===== src/rtl/hazard_pkg.sv =====
// Shared types and default latencies for the ID-stage hazard controller.
// Producer latency is counted in cycles until the result is forwardable to ID.
package hazard_pkg;

    localparam int NUM_REGS_DEF = 32;
    localparam int MAX_LAT_DEF  = 4;
    localparam int LAT_W_DEF    = $clog2(MAX_LAT_DEF + 1);

    typedef logic [LAT_W_DEF-1:0] lat_t;

    typedef enum logic [2:0] {
        HZ_RESET,
        HZ_FREEZE,
        HZ_REDIRECT,
        HZ_STALL,
        HZ_RUN
    } hz_mode_e;

    localparam lat_t LAT_ALU  = lat_t'(0);
    localparam lat_t LAT_LOAD = lat_t'(1);
    localparam lat_t LAT_MUL  = lat_t'(2);
    localparam lat_t LAT_DIV  = lat_t'(MAX_LAT_DEF);

endpackage


===== src/rtl/hazard_scoreboard.sv =====
// Per-register countdown of cycles until a pending result can be forwarded.
// Entry 0 is never loaded, so x0 can never appear busy.
module hazard_scoreboard
    import hazard_pkg::*;
#(
    parameter int NUM_REGS = NUM_REGS_DEF,
    parameter int REG_AW   = $clog2(NUM_REGS),
    parameter int MAX_LAT  = MAX_LAT_DEF,
    parameter int LAT_W    = $clog2(MAX_LAT + 1)
) (
    input  logic              clk,
    input  logic              reset_n,
    input  logic              advance,
    input  logic              load_en,
    input  logic [REG_AW-1:0] load_addr,
    input  logic [LAT_W-1:0]  load_lat,
    input  logic [REG_AW-1:0] rd_addr_a,
    input  logic [REG_AW-1:0] rd_addr_b,
    output logic              busy_a,
    output logic              busy_b
);

    logic [LAT_W-1:0] cnt [NUM_REGS];
    logic [LAT_W-1:0] load_val;

    always_comb begin
        load_val = load_lat;
        if (load_lat > LAT_W'(MAX_LAT)) begin
            load_val = LAT_W'(MAX_LAT);
        end
    end

    // A fresh load replaces the decrement of its entry, so the newest producer wins.
    always_ff @(posedge clk) begin
        if (!reset_n) begin
            for (int r = 0; r < NUM_REGS; r++) begin
                cnt[r] <= '0;
            end
        end else if (advance) begin
            cnt[0] <= '0;
            for (int r = 1; r < NUM_REGS; r++) begin
                if (load_en && (load_addr == REG_AW'(r))) begin
                    cnt[r] <= load_val;
                end else if (cnt[r] != '0) begin
                    cnt[r] <= cnt[r] - LAT_W'(1);
                end
            end
        end
    end

    always_comb begin
        busy_a = (rd_addr_a != '0) && (cnt[rd_addr_a] != '0);
        busy_b = (rd_addr_b != '0) && (cnt[rd_addr_b] != '0);
    end

endmodule


===== src/rtl/hazard_unit.sv =====
// ID-stage hazard controller: picks one pipeline mode per cycle, drives stage
// enables/flushes, and counts hazard-stall cycles.
module hazard_unit
    import hazard_pkg::*;
#(
    parameter int NUM_REGS = NUM_REGS_DEF,
    parameter int REG_AW   = $clog2(NUM_REGS),
    parameter int MAX_LAT  = MAX_LAT_DEF,
    parameter int LAT_W    = $clog2(MAX_LAT + 1),
    parameter int CNT_W    = 32
) (
    input  logic              clk,
    input  logic              reset_n,
    input  logic              id_valid,
    input  logic [REG_AW-1:0] rs1_id,
    input  logic [REG_AW-1:0] rs2_id,
    input  logic              rs1_used,
    input  logic              rs2_used,
    input  logic [REG_AW-1:0] rd_id,
    input  logic              rd_we,
    input  logic [LAT_W-1:0]  issue_lat,
    input  logic              mem_stall,
    input  logic              redirect,
    input  logic              stall_cnt_clr,
    output logic              pc_write,
    output logic              if_id_write,
    output logic              id_ex_write,
    output logic              if_id_flush,
    output logic              id_ex_flush,
    output logic              hazard,
    output logic [CNT_W-1:0]  stall_cnt
);

    hz_mode_e mode;
    logic     busy_rs1;
    logic     busy_rs2;
    logic     hazard_raw;
    logic     advance;
    logic     issue;
    logic     load_en;

    hazard_scoreboard #(
        .NUM_REGS (NUM_REGS),
        .REG_AW   (REG_AW),
        .MAX_LAT  (MAX_LAT),
        .LAT_W    (LAT_W)
    ) u_scoreboard (
        .clk       (clk),
        .reset_n   (reset_n),
        .advance   (advance),
        .load_en   (load_en),
        .load_addr (rd_id),
        .load_lat  (issue_lat),
        .rd_addr_a (rs1_id),
        .rd_addr_b (rs2_id),
        .busy_a    (busy_rs1),
        .busy_b    (busy_rs2)
    );

    always_comb begin
        hazard_raw = id_valid && ((rs1_used && busy_rs1) || (rs2_used && busy_rs2));
        hazard     = reset_n && hazard_raw;
    end

    // A frozen EX keeps redirect asserted, so freeze must outrank redirect.
    always_comb begin
        mode = HZ_RUN;
        if (!reset_n) begin
            mode = HZ_RESET;
        end else if (mem_stall) begin
            mode = HZ_FREEZE;
        end else if (redirect) begin
            mode = HZ_REDIRECT;
        end else if (hazard_raw) begin
            mode = HZ_STALL;
        end
    end

    always_comb begin
        pc_write    = 1'b0;
        if_id_write = 1'b0;
        id_ex_write = 1'b0;
        if_id_flush = 1'b0;
        id_ex_flush = 1'b0;
        case (mode)
            HZ_RESET: begin
                if_id_flush = 1'b1;
                id_ex_flush = 1'b1;
            end
            HZ_FREEZE: begin
            end
            HZ_REDIRECT: begin
                pc_write    = 1'b1;
                if_id_write = 1'b1;
                id_ex_write = 1'b1;
                if_id_flush = 1'b1;
                id_ex_flush = 1'b1;
            end
            HZ_STALL: begin
                id_ex_write = 1'b1;
                id_ex_flush = 1'b1;
            end
            HZ_RUN: begin
                pc_write    = 1'b1;
                if_id_write = 1'b1;
                id_ex_write = 1'b1;
            end
            default: begin
            end
        endcase
    end

    always_comb begin
        advance = (mode != HZ_FREEZE) && (mode != HZ_RESET);
        issue   = id_valid && (mode == HZ_RUN);
        load_en = issue && rd_we && (rd_id != '0);
    end

    // Clear beats a same-cycle increment; the count saturates instead of wrapping.
    always_ff @(posedge clk) begin
        if (!reset_n) begin
            stall_cnt <= '0;
        end else if (mode != HZ_FREEZE) begin
            if (stall_cnt_clr) begin
                stall_cnt <= '0;
            end else if ((mode == HZ_STALL) && (stall_cnt != '1)) begin
                stall_cnt <= stall_cnt + CNT_W'(1);
            end
        end
    end

endmodule


===== config.mk =====
export PLATFORM = ihp-sg13g2
export DESIGN_NAME = hazard_unit
export DESIGN_NICKNAME = d
export VERILOG_FILES = /design/src/rtl/hazard_pkg.sv /design/src/rtl/hazard_scoreboard.sv /design/src/rtl/hazard_unit.sv
export SDC_FILE = /design/constraint.sdc
export NUM_CORES = 1
export LEC_CHECK = 0
export ABC_CLOCK_PERIOD_IN_PS = 2480
export BUFFER_PORTS_ARGS = -buffer_cell sg13g2_buf_2
export CELL_PAD_IN_SITES_DETAIL_PLACEMENT = 1
export CELL_PAD_IN_SITES_GLOBAL_PLACEMENT = 1
export CORE_MARGIN = 22
export CORE_UTILIZATION = 49
export DETAILED_ROUTE_END_ITERATION = 6
export GPL_TIMING_DRIVEN = 0
export MAX_ROUTING_LAYER = Metal4
export PLACE_DENSITY_LB_ADDON = 0.1
export SLEW_MARGIN = 15
export SYNTH_ARGS = -nofsm -noshare
export SYNTH_HDL_FRONTEND = slang
export SYNTH_SLANG_ARGS = --single-unit
export TNS_END_PERCENT = 100

===== constraint.sdc =====
create_clock -name clk -period 2.48 [get_ports clk]
set_input_delay 0.124 -clock clk [delete_from_list [all_inputs] [get_ports clk]]
set_output_delay 0.124 -clock clk [all_outputs]
set_load 0.01 [all_outputs]

==> results of run 1 <==
layout make-up:
class	instances	area (um^2)	share of cell area (%)
buffer	90	783.8	4.174
clock buffer	49	1504	8.010
clock inverter	3	16.33	0.08697
inverter	53	288.5	1.536
multi-input combinational	758	8147	43.39
sequential	125	6129	32.64
tie	125	907.2	4.831
timing repair buffer	118	1002	5.334
path summary, 6_finish.rpt:
kind,start,end,slack (ps),cells past startpoint
worst max-delay path,u_scoreboard.cnt[23][2],u_scoreboard.cnt[14][2],140,14
worst min-delay path,issue_lat[2],u_scoreboard.cnt[2][2],70,3
worst max register to register,u_scoreboard.cnt[23][2],u_scoreboard.cnt[14][2],140,14
worst min register to register,stall_cnt[31],stall_cnt[31],320,2
where the power goes:
part	switching (uW)	internal, uW
sequential	1.90	2740
combinational	227	99.3
clock	814	1910
cell families (layout without fill, tap and decap cells):
| family | count (synthesis) | count (layout) | synth area share (%) |
|---|---|---|---|
| AOI/OAI and AO/OA | 160 | 160 | 10.09 |
| other | 1 | 125 | 0.04773 |
| and+or+nand+nor | 494 | 494 | 29.29 |
| muxes | 103 | 103 | 12.95 |
| xor gates and xnor gates | 1 | 1 | 0.09546 |
| DFF | 125 | 125 | 40.27 |
| buffers and inverters | 148 | 313 | 7.255 |
layer usage:
layer | vias to the layer above | GRT usage, %
Metal3 | 223 | 17.49
Metal1 | 4142 | -
Metal2 | 3949 | 30.37
Metal5 | - | -
Metal4 | 0 | 0.3487
worst min-delay path: stages:
cell and delay [ps]:
buf_2 60, buf_1 100, mux2_1 120
stage by stage:
stage / hold slack, ps / setup TNS [ps]
3_3_place_gp: 314.0 / 0
5_1_grt: 52.73 / -34.18
3_5_place_dp: 308.9 / -5278
4_1_cts: 39.04 / 0
6_report: 65.06 / 0
2_1_floorplan: 298.2 / 0
placed cells by master (no fill, tap or decap), drive strengths merged, types with 34 or more instances in the layout:
| master | n |
|---|---|
| nand3 | 34 |
| tiehi | 125 |
| nor3 | 120 |
| nand2 | 85 |
| o21ai | 63 |
| a21oi | 74 |
| inv | 56 |
| mux2 | 98 |
| dfrbpq | 125 |
| nor2 | 86 |
| and2 | 39 |
| buf | 257 |
sequential cells by signal, indices dropped and copies added (netlist names):
signal / flops
stall_cnt: 32
u_scoreboard.cnt: 93
what timing repair did:
action	4_1_cts	5_1_grt
endpoints found under the hold margin	0	0
pin swaps	1	15
resized for setup	19	17
hold buffers	0	0
setup buffers	0	12
setup endpoints to repair	12	25
==> run_results.csv, run 1 <==
group,metric,value,unit
status,status,"finished with violations",
status,violations,"max-fanout violations",
timing,skew,5.444,ps
clock_tree,clock-root-buffer,"buf_8",
routing,wirelength,42.29,mm
critical_path,worstSetupPathType,"register to register",
final_layout,final_cells,1321,
die,coreArea,30550,um^2
routing,final_antenna_net_count,0,
critical_path,critPathTopFamily,"simple AND/OR/NAND/NOR gates",
synth,yosys.cell_count.top_type,"dfrbpq_1",
die,rows,46,
timing,report.final.slew_viol_count,0,
die,taps,0,
global_route,grt_pass1_wl,63.25,mm
critical_path,cp-start-kind,"register",
power_and_ir_drop,p_per_area,308.5,nW/um^2
synth,syn_area,15210,um^2
timing,min_period,2338,ps
final_layout,n_fill_cell,2060,
power_and_ir_drop,power,5793,uW
routing,dr_wl_metal3,17.82,mm
timing,finalCritPeriodShare,94.27,%
place,dpl_cell_area,16980,um^2
synth,yosysWarnings,1,
synth,synth.avg_cell_area,14.73,um^2
global_route,grt_max_degree,17,
timing,setup_viol,0,
timing,fmax,427.7,MHz
synth,ys_seq_area_share,40.27,%
clock_tree,clock_latency,370,ps
place,dp.cells,1262,
critical_path,required,2730,ps
routing,drt_first_pass_iters,5,
clock_tree,numCtsBuffers,49,
critical_path,crit_path_top_delay_cell,"nor3_1",
global_route,grt_overflow_total,0,
clock_tree,path_clk_slew,20,ps
final_layout,fin_nets,1347,
synth,synthTopCellsByArea,"dfrbpq_1 (40%), mux2_1 (12%), nor3_1 (7.1%), a21oi_1 (4.4%), nor2_1 (4.1%)",
timing,fanout_violations,1,
routing,vias,8314,
final_layout,area_delta_synth_final,23.48,%
run,drv_cap,0,
die,start_util,49.78,%
global_route,antenna_found_initial,0,
synth,synth_top_area_share,40.27,%
critical_path,crit_path_max_incr_delay,330,ps
synth,yosys.area.top_type,"dfrbpq_1",
clock_tree,cts.sinks,125,
die,ios,65,
place,place.gp.congestion,0.6333,
timing,max_slew_margin,85.23,%
routing,dr_wl_metal4,1.821,mm
power_and_ir_drop,leakagePower,0.7060,uW
min_path,hold_class,"primary input to register",
synth,ys_ff_latch,125,
die,die_height,220.2,um
place,portBuffers,55,
routing,metal2Wirelength,22.65,mm
synth,syn_inst,1032,
global_route,grt_pass1_vias,8551,
global_route,grtUsageTotal,16.19,%
timing,hold_violations,0,
critical_path,cp_common_cell,"buf_1",
die,die_w,220.2,um
final_layout,antenna_cells,0,
final_layout,drive_gt1_share,12.19,%
clock_tree,h-tree-depth,5,
synth,ys_types,35,
timing,setup_ws,142.2,ps
power_and_ir_drop,vdd_ir_drop_max,3246,uV
final_layout,design_area,18780,um^2
synth,synth_flop_cell,"dfrbpq_1",
critical_path,critical_path_buf_inv_count,5,
synth,yosys-top-cells-count,"dfrbpq_1 (125), nor3_1 (119), mux2_1 (98)",
timing,worstMarginPinSlew,370.3,ps
clock_tree,clock_path_buffers,3,
routing,avgViaCountPerCell,6.294,
place,place_hpwl,32.29,mm
clock_tree,cts_tree,"done",
routing,post_drt_wl_per_cell,32.01,um
critical_path,critPathCaptureType,"register",
critical_path,path_cells,"nor3_2, buf_1, a21oi_2, a21oi_1, nand3_1, a221oi_1, o21ai_1, buf_4, or2_1, buf_1, buf_4, buf_1, nor3_1, mux2_1",
critical_path,arrival,2590,ps
routing,dr.first_iter.drc_count,492,
final_layout,finalCoreUtilization,61.47,%
critical_path,cp_max_fo,8,
die,die_area,48470,um^2
routing,drc,0,
routing,highest-signal-layer,"Metal4",
place,place_ws,-288.4,ps
No activity file was read; power rests on OpenSTA's default activity.
==> inputs of run 2 (changes only) <==
--- a/config.mk
+++ b/config.mk
@@ -9,6 +9,7 @@
 export BUFFER_PORTS_ARGS = -buffer_cell sg13g2_buf_2
 export CELL_PAD_IN_SITES_DETAIL_PLACEMENT = 1
 export CELL_PAD_IN_SITES_GLOBAL_PLACEMENT = 1
+export CORE_ASPECT_RATIO = 1.2
 export CORE_MARGIN = 22
 export CORE_UTILIZATION = 49
 export DETAILED_ROUTE_END_ITERATION = 6
==> run 2 against run 1 <==
The flow still finishes with violations (max-fanout violations); utilization grew 0.57 points; clock skew grew 9.9 ps; die area grew 0.13%; via count grew 0.87%; final area grew 0.11%; critical path depth is the same; power shrank 0.18%; worst hold slack gained 37 ps; combinational power is essentially flat; non-clock buffer count shrank 5; final cell count shrank 0.38%; largest cell class unchanged; largest power group unchanged.
==> run_results.csv, run 2 (same netlist as run 1, synthesis figures left out) <==
group,metric,value,unit
status,status,"finished with violations",
status,violations,"max-fanout violations",
routing,drc,0,
clock_tree,clock_path_buffers,3,
clock_tree,clock_latency,380,ps
final_layout,fin_nets,1342,
final_layout,largest_reg_flops,93,
final_layout,top_register,"u_scoreboard.cnt",
die,taps,0,
clock_tree,path_clk_slew,20,ps
routing,final_antenna_net_count,0,
die,rows,50,
critical_path,crit_path_max_incr_delay,320,ps
place,place_hpwl,31.63,mm
clock_tree,clock-root-buffer,"buf_8",
critical_path,critPathCaptureType,"register",
die,die_area,48540,um^2
die,die_w,204.8,um
routing,wirelength,41.56,mm
routing,dr_wl_metal4,2.472,mm
timing,skew,15.34,ps
routing,drt_first_pass_iters,4,
timing,worstMarginPinSlew,361.2,ps
timing,rsz0062_at_grt,"yes",
place,portBuffers,55,
die,ios,65,
final_layout,area_delta_synth_final,23.61,%
die,die_height,237.0,um
routing,post_drt_wl_per_cell,31.58,um
min_path,hold_class,"primary input to register",
final_layout,n_fill_cell,2082,
timing,fanout_violations,1,
global_route,grtUsageTotal,16.00,%
power_and_ir_drop,p_per_area,307.6,nW/um^2
critical_path,arrival,2670,ps
routing,vias,8386,
global_route,antenna_found_initial,0,
clock_tree,cts.sinks,125,
clock_tree,numCtsBuffers,49,
place,place.gp.congestion,0.6695,
critical_path,cp_max_fo,8,
timing,report.final.slew_viol_count,0,
clock_tree,h-tree-depth,5,
final_layout,mostFrequentLayoutCells,"tiehi (125), buf_1 (123), dfrbpq_1 (120), nor3_1 (101), mux2_1 (98)",
final_layout,finalCoreUtilization,62.04,%
critical_path,path_cells,"nor3_1, mux4_1, mux2_1, nand3_1, o21ai_1, o21ai_1, buf_4, buf_1, or2_1, buf_1, buf_4, buf_1, nor3_1, mux2_1",
timing,setup_viol,0,
clock_tree,cts_tree,"done",
timing,hold_violations,0,
critical_path,crit_path_top_delay_cell,"nor3_1",
routing,dr_wl_metal3,16.93,mm
final_layout,largestRegisters,"u_scoreboard.cnt x93, stall_cnt x32",
die,coreArea,30300,um^2
global_route,grt_overflow_total,0,
power_and_ir_drop,leakagePower,0.6861,uW
routing,metal2Wirelength,22.16,mm
timing,fmax,415.5,MHz
global_route,grt_max_degree,17,
global_route,grt_pass1_wl,62.01,mm
power_and_ir_drop,vdd_ir_drop_max,8492,uV
timing,max_slew_margin,85.60,%
global_route,grt_pass1_vias,8449,
final_layout,layout_commonest_cell,"tiehi",
final_layout,drive_gt1_share,12.92,%
timing,min_period,2407,ps
routing,dr.first_iter.drc_count,673,
critical_path,cp_common_cell,"buf_1",
final_layout,antenna_cells,0,
die,start_util,50.19,%
critical_path,worstSetupPathType,"register to register",
critical_path,cp-start-kind,"register",
critical_path,required,2740,ps
routing,avgViaCountPerCell,6.372,
run,drv_cap,0,
power_and_ir_drop,power,5782,uW
timing,finalCritPeriodShare,97.04,%
[run 2: cell types whose count changed in the layout (fill, tap and decap cells not counted), moves of 2 or more]
cell      before  now
buf_1        132  123
buf_8         37   39
dfrbpq_2       3    5
dfrbpq_1     122  120
buf_2         63   66
[run 2: report_power, final]
| part | total, uW | switching [uW] | internal, uW |
|---|---|---|---|
| clock network | 2720 | 804 | 1910 |
| registers | 2740 | 1.99 | 2740 |
| logic | 325 | 226 | 99.2 |
| total | 5780 | 1030 | 4750 |
[run 2: final timing paths]
check | cells past startpoint | endpoint | start | slack (ps)
worst max-delay path | 14 | u_scoreboard.cnt[13][1] | u_scoreboard.cnt[25][0] | 70
worst min-delay path | 3 | u_scoreboard.cnt[2][2] | issue_lat[2] | 100
worst min register to register | 2 | stall_cnt[31] | stall_cnt[31] | 310
worst max register to register | 14 | u_scoreboard.cnt[13][1] | u_scoreboard.cnt[25][0] | 70
[run 2: metrics by stage]
step / hold WS, ps / cell area, um^2 / setup WS [ps] / TNS (ps) / instances
5_1_grt: 51.34 / 18800 / -49.78 / -395.7 / 1316
2_1_floorplan: 298.2 / 16110 / 645.2 / 0 / 1156
6_report: 102.4 / 18800 / 73.43 / 0 / 1316
3_3_place_gp: 299.9 / 16610 / 131.0 / 0 / 1211
4_1_cts: 58.53 / 18630 / 33.99 / 0 / 1316
3_5_place_dp: 303.2 / 16980 / -357.2 / -5637 / 1262
[run 2: worst max-delay path: cells and delay by family (launching register included)]
family	cells	cell delay, ps
simple gates	4	770
mux	3	600
buf+inv	5	550
flops	1	210
compound gates	2	170
[run 2: timing repair]
item / CTS / global route
gates cloned: 0 / 0
pin swaps: 4 / 14
gates resized for setup: 18 / 25
endpoints found under the setup margin: 29 / 34
setup buffers: 2 / 6
hold buffers: 0 / 0
[run 2: metal layers]
metal / vias up / share of wire, % / track usage [%]
Metal2: 3937 / 53 / 30.99
Metal4: 0 / 5.9 / 0.7517
Metal5: - / 0 / -
Metal1: 4146 / - / -
Metal3: 303 / 41 / 16.20
[run 2: cell type report]
type                       instances  area (um^2)  share of cell area, %
clock buffer                      49         1504                  8.002
clock inverter                     3        16.33                0.08687
buffer                            89        787.5                  4.189
multi-input combinational        758         8168                  43.46
sequential                       125         6133                  32.63
inverter                          53        288.5                  1.535
timing repair buffer             114        992.5                  5.280
tie                              125        907.2                  4.826
==> inputs of run 3 (changes only) <==
--- a/config.mk
+++ b/config.mk
@@ -9,7 +9,7 @@
 export BUFFER_PORTS_ARGS = -buffer_cell sg13g2_buf_2
 export CELL_PAD_IN_SITES_DETAIL_PLACEMENT = 1
 export CELL_PAD_IN_SITES_GLOBAL_PLACEMENT = 1
-export CORE_ASPECT_RATIO = 1.2
+export CORE_ASPECT_RATIO = 2
 export CORE_MARGIN = 22
 export CORE_UTILIZATION = 49
 export DETAILED_ROUTE_END_ITERATION = 6
==> run 3 against run 2 <==
The run still ends with max-fanout violations unresolved; sequential share of layout area fell by 0.17 points; utilization down 0.17 points; via count rose by 5.2%; critical endpoint is now u_scoreboard.cnt[11][1]; combinational power up 8.6%; sequential power hardly changed; critical path depth down 1; first-iteration DRC count shrank 5.3%; global-route usage is 1.5 points higher; clock-buffer cell count stayed put; final cell count grew 0.84%; worst setup slack got worse by 50 ps; sequential cell count did not move.
==> run_results.csv, run 3 (same netlist as run 1, synthesis figures left out) <==
group,metric,value,unit
status,status,"finished with violations",
status,violations,"max-fanout violations",
timing,rsz0062_at_grt,"yes",
clock_tree,clock_latency,370,ps
clock_tree,cts_tree,"done",
timing,fmax,407.0,MHz
critical_path,arrival,2700,ps
power_and_ir_drop,p_per_area,307.6,nW/um^2
final_layout,largest_reg_flops,93,
critical_path,cp_max_fo,8,
routing,dr.first_iter.drc_count,637,
place,place.gp.congestion,0.6422,
min_path,hold_class,"primary input to register",
critical_path,critPathCaptureType,"register",
die,die_height,293.1,um
final_layout,top_register,"u_scoreboard.cnt",
routing,wirelength,46.30,mm
die,coreArea,30550,um^2
die,die_area,49410,um^2
final_layout,antenna_cells,0,
critical_path,cp-start-kind,"register",
timing,worstMarginPinSlew,379.2,ps
power_and_ir_drop,power,5812,uW
global_route,antenna_found_initial,0,
clock_tree,numCtsBuffers,49,
timing,finalCritPeriodShare,99.06,%
routing,final_antenna_net_count,0,
die,die_w,168.6,um
die,rows,65,
global_route,grtUsageTotal,17.46,%
final_layout,area_delta_synth_final,24.27,%
final_layout,mostFrequentLayoutCells,"buf_1 (130), tiehi (125), dfrbpq_1 (120), nor3_1 (106), mux2_1 (98)",
final_layout,largestRegisters,"u_scoreboard.cnt x93, stall_cnt x32",
routing,vias,8819,
critical_path,r2r_slack,20,ps
die,ios,65,
place,portBuffers,55,
timing,hold_violations,0,
clock_tree,clock_path_buffers,3,
final_layout,finalCoreUtilization,61.87,%
routing,post_drt_wl_per_cell,34.89,um
global_route,grt_pass1_vias,8381,
global_route,grt_pass1_wl,66.43,mm
min_path,whs_path_depth,4,
clock_tree,cts.sinks,125,
timing,min_period,2457,ps
final_layout,drive_gt1_share,12.96,%
clock_tree,postCtsHoldBufs,0,
clock_tree,h-tree-depth,5,
clock_tree,path_clk_slew,20,ps
critical_path,rr_startpoint,"u_scoreboard.cnt[7][1]",
critical_path,required,2720,ps
place,place_hpwl,36.71,mm
global_route,grt_overflow_total,0,
place,dp.cells,1262,
global_route,grt_max_degree,17,
power_and_ir_drop,vdd_ir_drop_max,6963,uV
routing,drc,0,
min_path,min_from,"stall_cnt_clr",
critical_path,worstSetupPathType,"register to register",
timing,fin_tns_setup,0,ps
routing,drt_first_pass_iters,5,
min_path,whs_endpoint,"stall_cnt[21]",
die,taps,0,
power_and_ir_drop,leakagePower,0.6913,uW
timing,max_slew_margin,84.88,%
die,start_util,49.78,%
run,drv_cap,0,
timing,skew,9.738,ps
final_layout,layout_commonest_cell,"buf_1",
timing,fanout_violations,1,
timing,report.final.slew_viol_count,0,
final_layout,final_cells,1327,
routing,avgViaCountPerCell,6.646,
clock_tree,clock-root-buffer,"buf_8",
critical_path,rr_worst_depth,13,
final_layout,fin_nets,1353,
critical_path,rr_endpoint,"u_scoreboard.cnt[11][1]",
timing,setup_viol,0,
==> run 3: cell count changes in the layout (fill, tap and decap cells not counted), sizes merged <==
| cell | change |
|---|---|
| buf | +11 |
==> run 3: timing repair <==
item,CTS,global route
gates resized for setup,29,19
setup buffers,4,10
endpoints found under the setup margin,69,47
pin swaps,10,15
==> run 3: layout make-up <==
class / count / area, um^2
Multi-Input combinational cell: 758 / 8147
Buffer: 94 / 825.6
Clock buffer: 49 / 1504
Inverter: 53 / 290.3
Sequential cell: 125 / 6133
Timing Repair Buffer: 120 / 1074
Fill cell: 2142 / 11650
Tie cell: 125 / 907.2
Clock inverter: 3 / 16.33
==> run 3: routing by layer <==
layer | vias to the layer above | global-route usage [%] | wire length (um)
Metal5 | - | - | 0
Metal4 | 0 | 3.746 | 6384
Metal3 | 508 | 13.47 | 14680
Metal2 | 4144 | 36.38 | 25230
Metal1 | 4167 | - | -
==> run 3: power by group <==
group	total (uW)	internal, uW	switching [uW]
combinational	353	107	246
sequential	2740	2740	1.72
clock	2720	1910	807
total	5810	4760	1050
==> run 3: worst max path at each step <==
| stage | start | end | slack [ps] | cells past startpoint |
|---|---|---|---|---|
| detailed placement | rs2_id[0] | stall_cnt[20] | -560 | 19 |
| floorplan | stall_cnt[8] | stall_cnt[24] | 650 | 11 |
| CTS | u_scoreboard.cnt[3][0] | pc_write | -20 | 15 |
| global placement | u_scoreboard.cnt[23][0] | u_scoreboard.cnt[7][1] | 20 | 12 |
| finish | u_scoreboard.cnt[7][1] | u_scoreboard.cnt[11][1] | 20 | 13 |
| global route | u_scoreboard.cnt[7][1] | u_scoreboard.cnt[7][0] | -130 | 13 |
==> run 3: per-stage QoR <==
step | cell area, um^2 | hold slack, ps | setup slack [ps]
4_1_cts | 18700 | 47.90 | -22.34
3_3_place_gp | 16610 | 307.0 | 18.50
6_report | 18900 | 83.20 | 23.24
3_5_place_dp | 16980 | 311.0 | -558.9
5_1_grt | 18900 | 65.74 | -127.4
2_1_floorplan | 16110 | 298.2 | 645.2
==> run 3: worst max-delay path: stages, from the launching register on <==
cell,delay (ps)
dfrbpq_2,200
nor3_2,190
a221oi_1,170
nor4_2,180
o21ai_1,90
a221oi_1,170
o21ai_1,140
buf_4,120
or2_1,100
buf_1,90
buf_4,100
buf_1,190
nor3_1,340
mux2_1,240
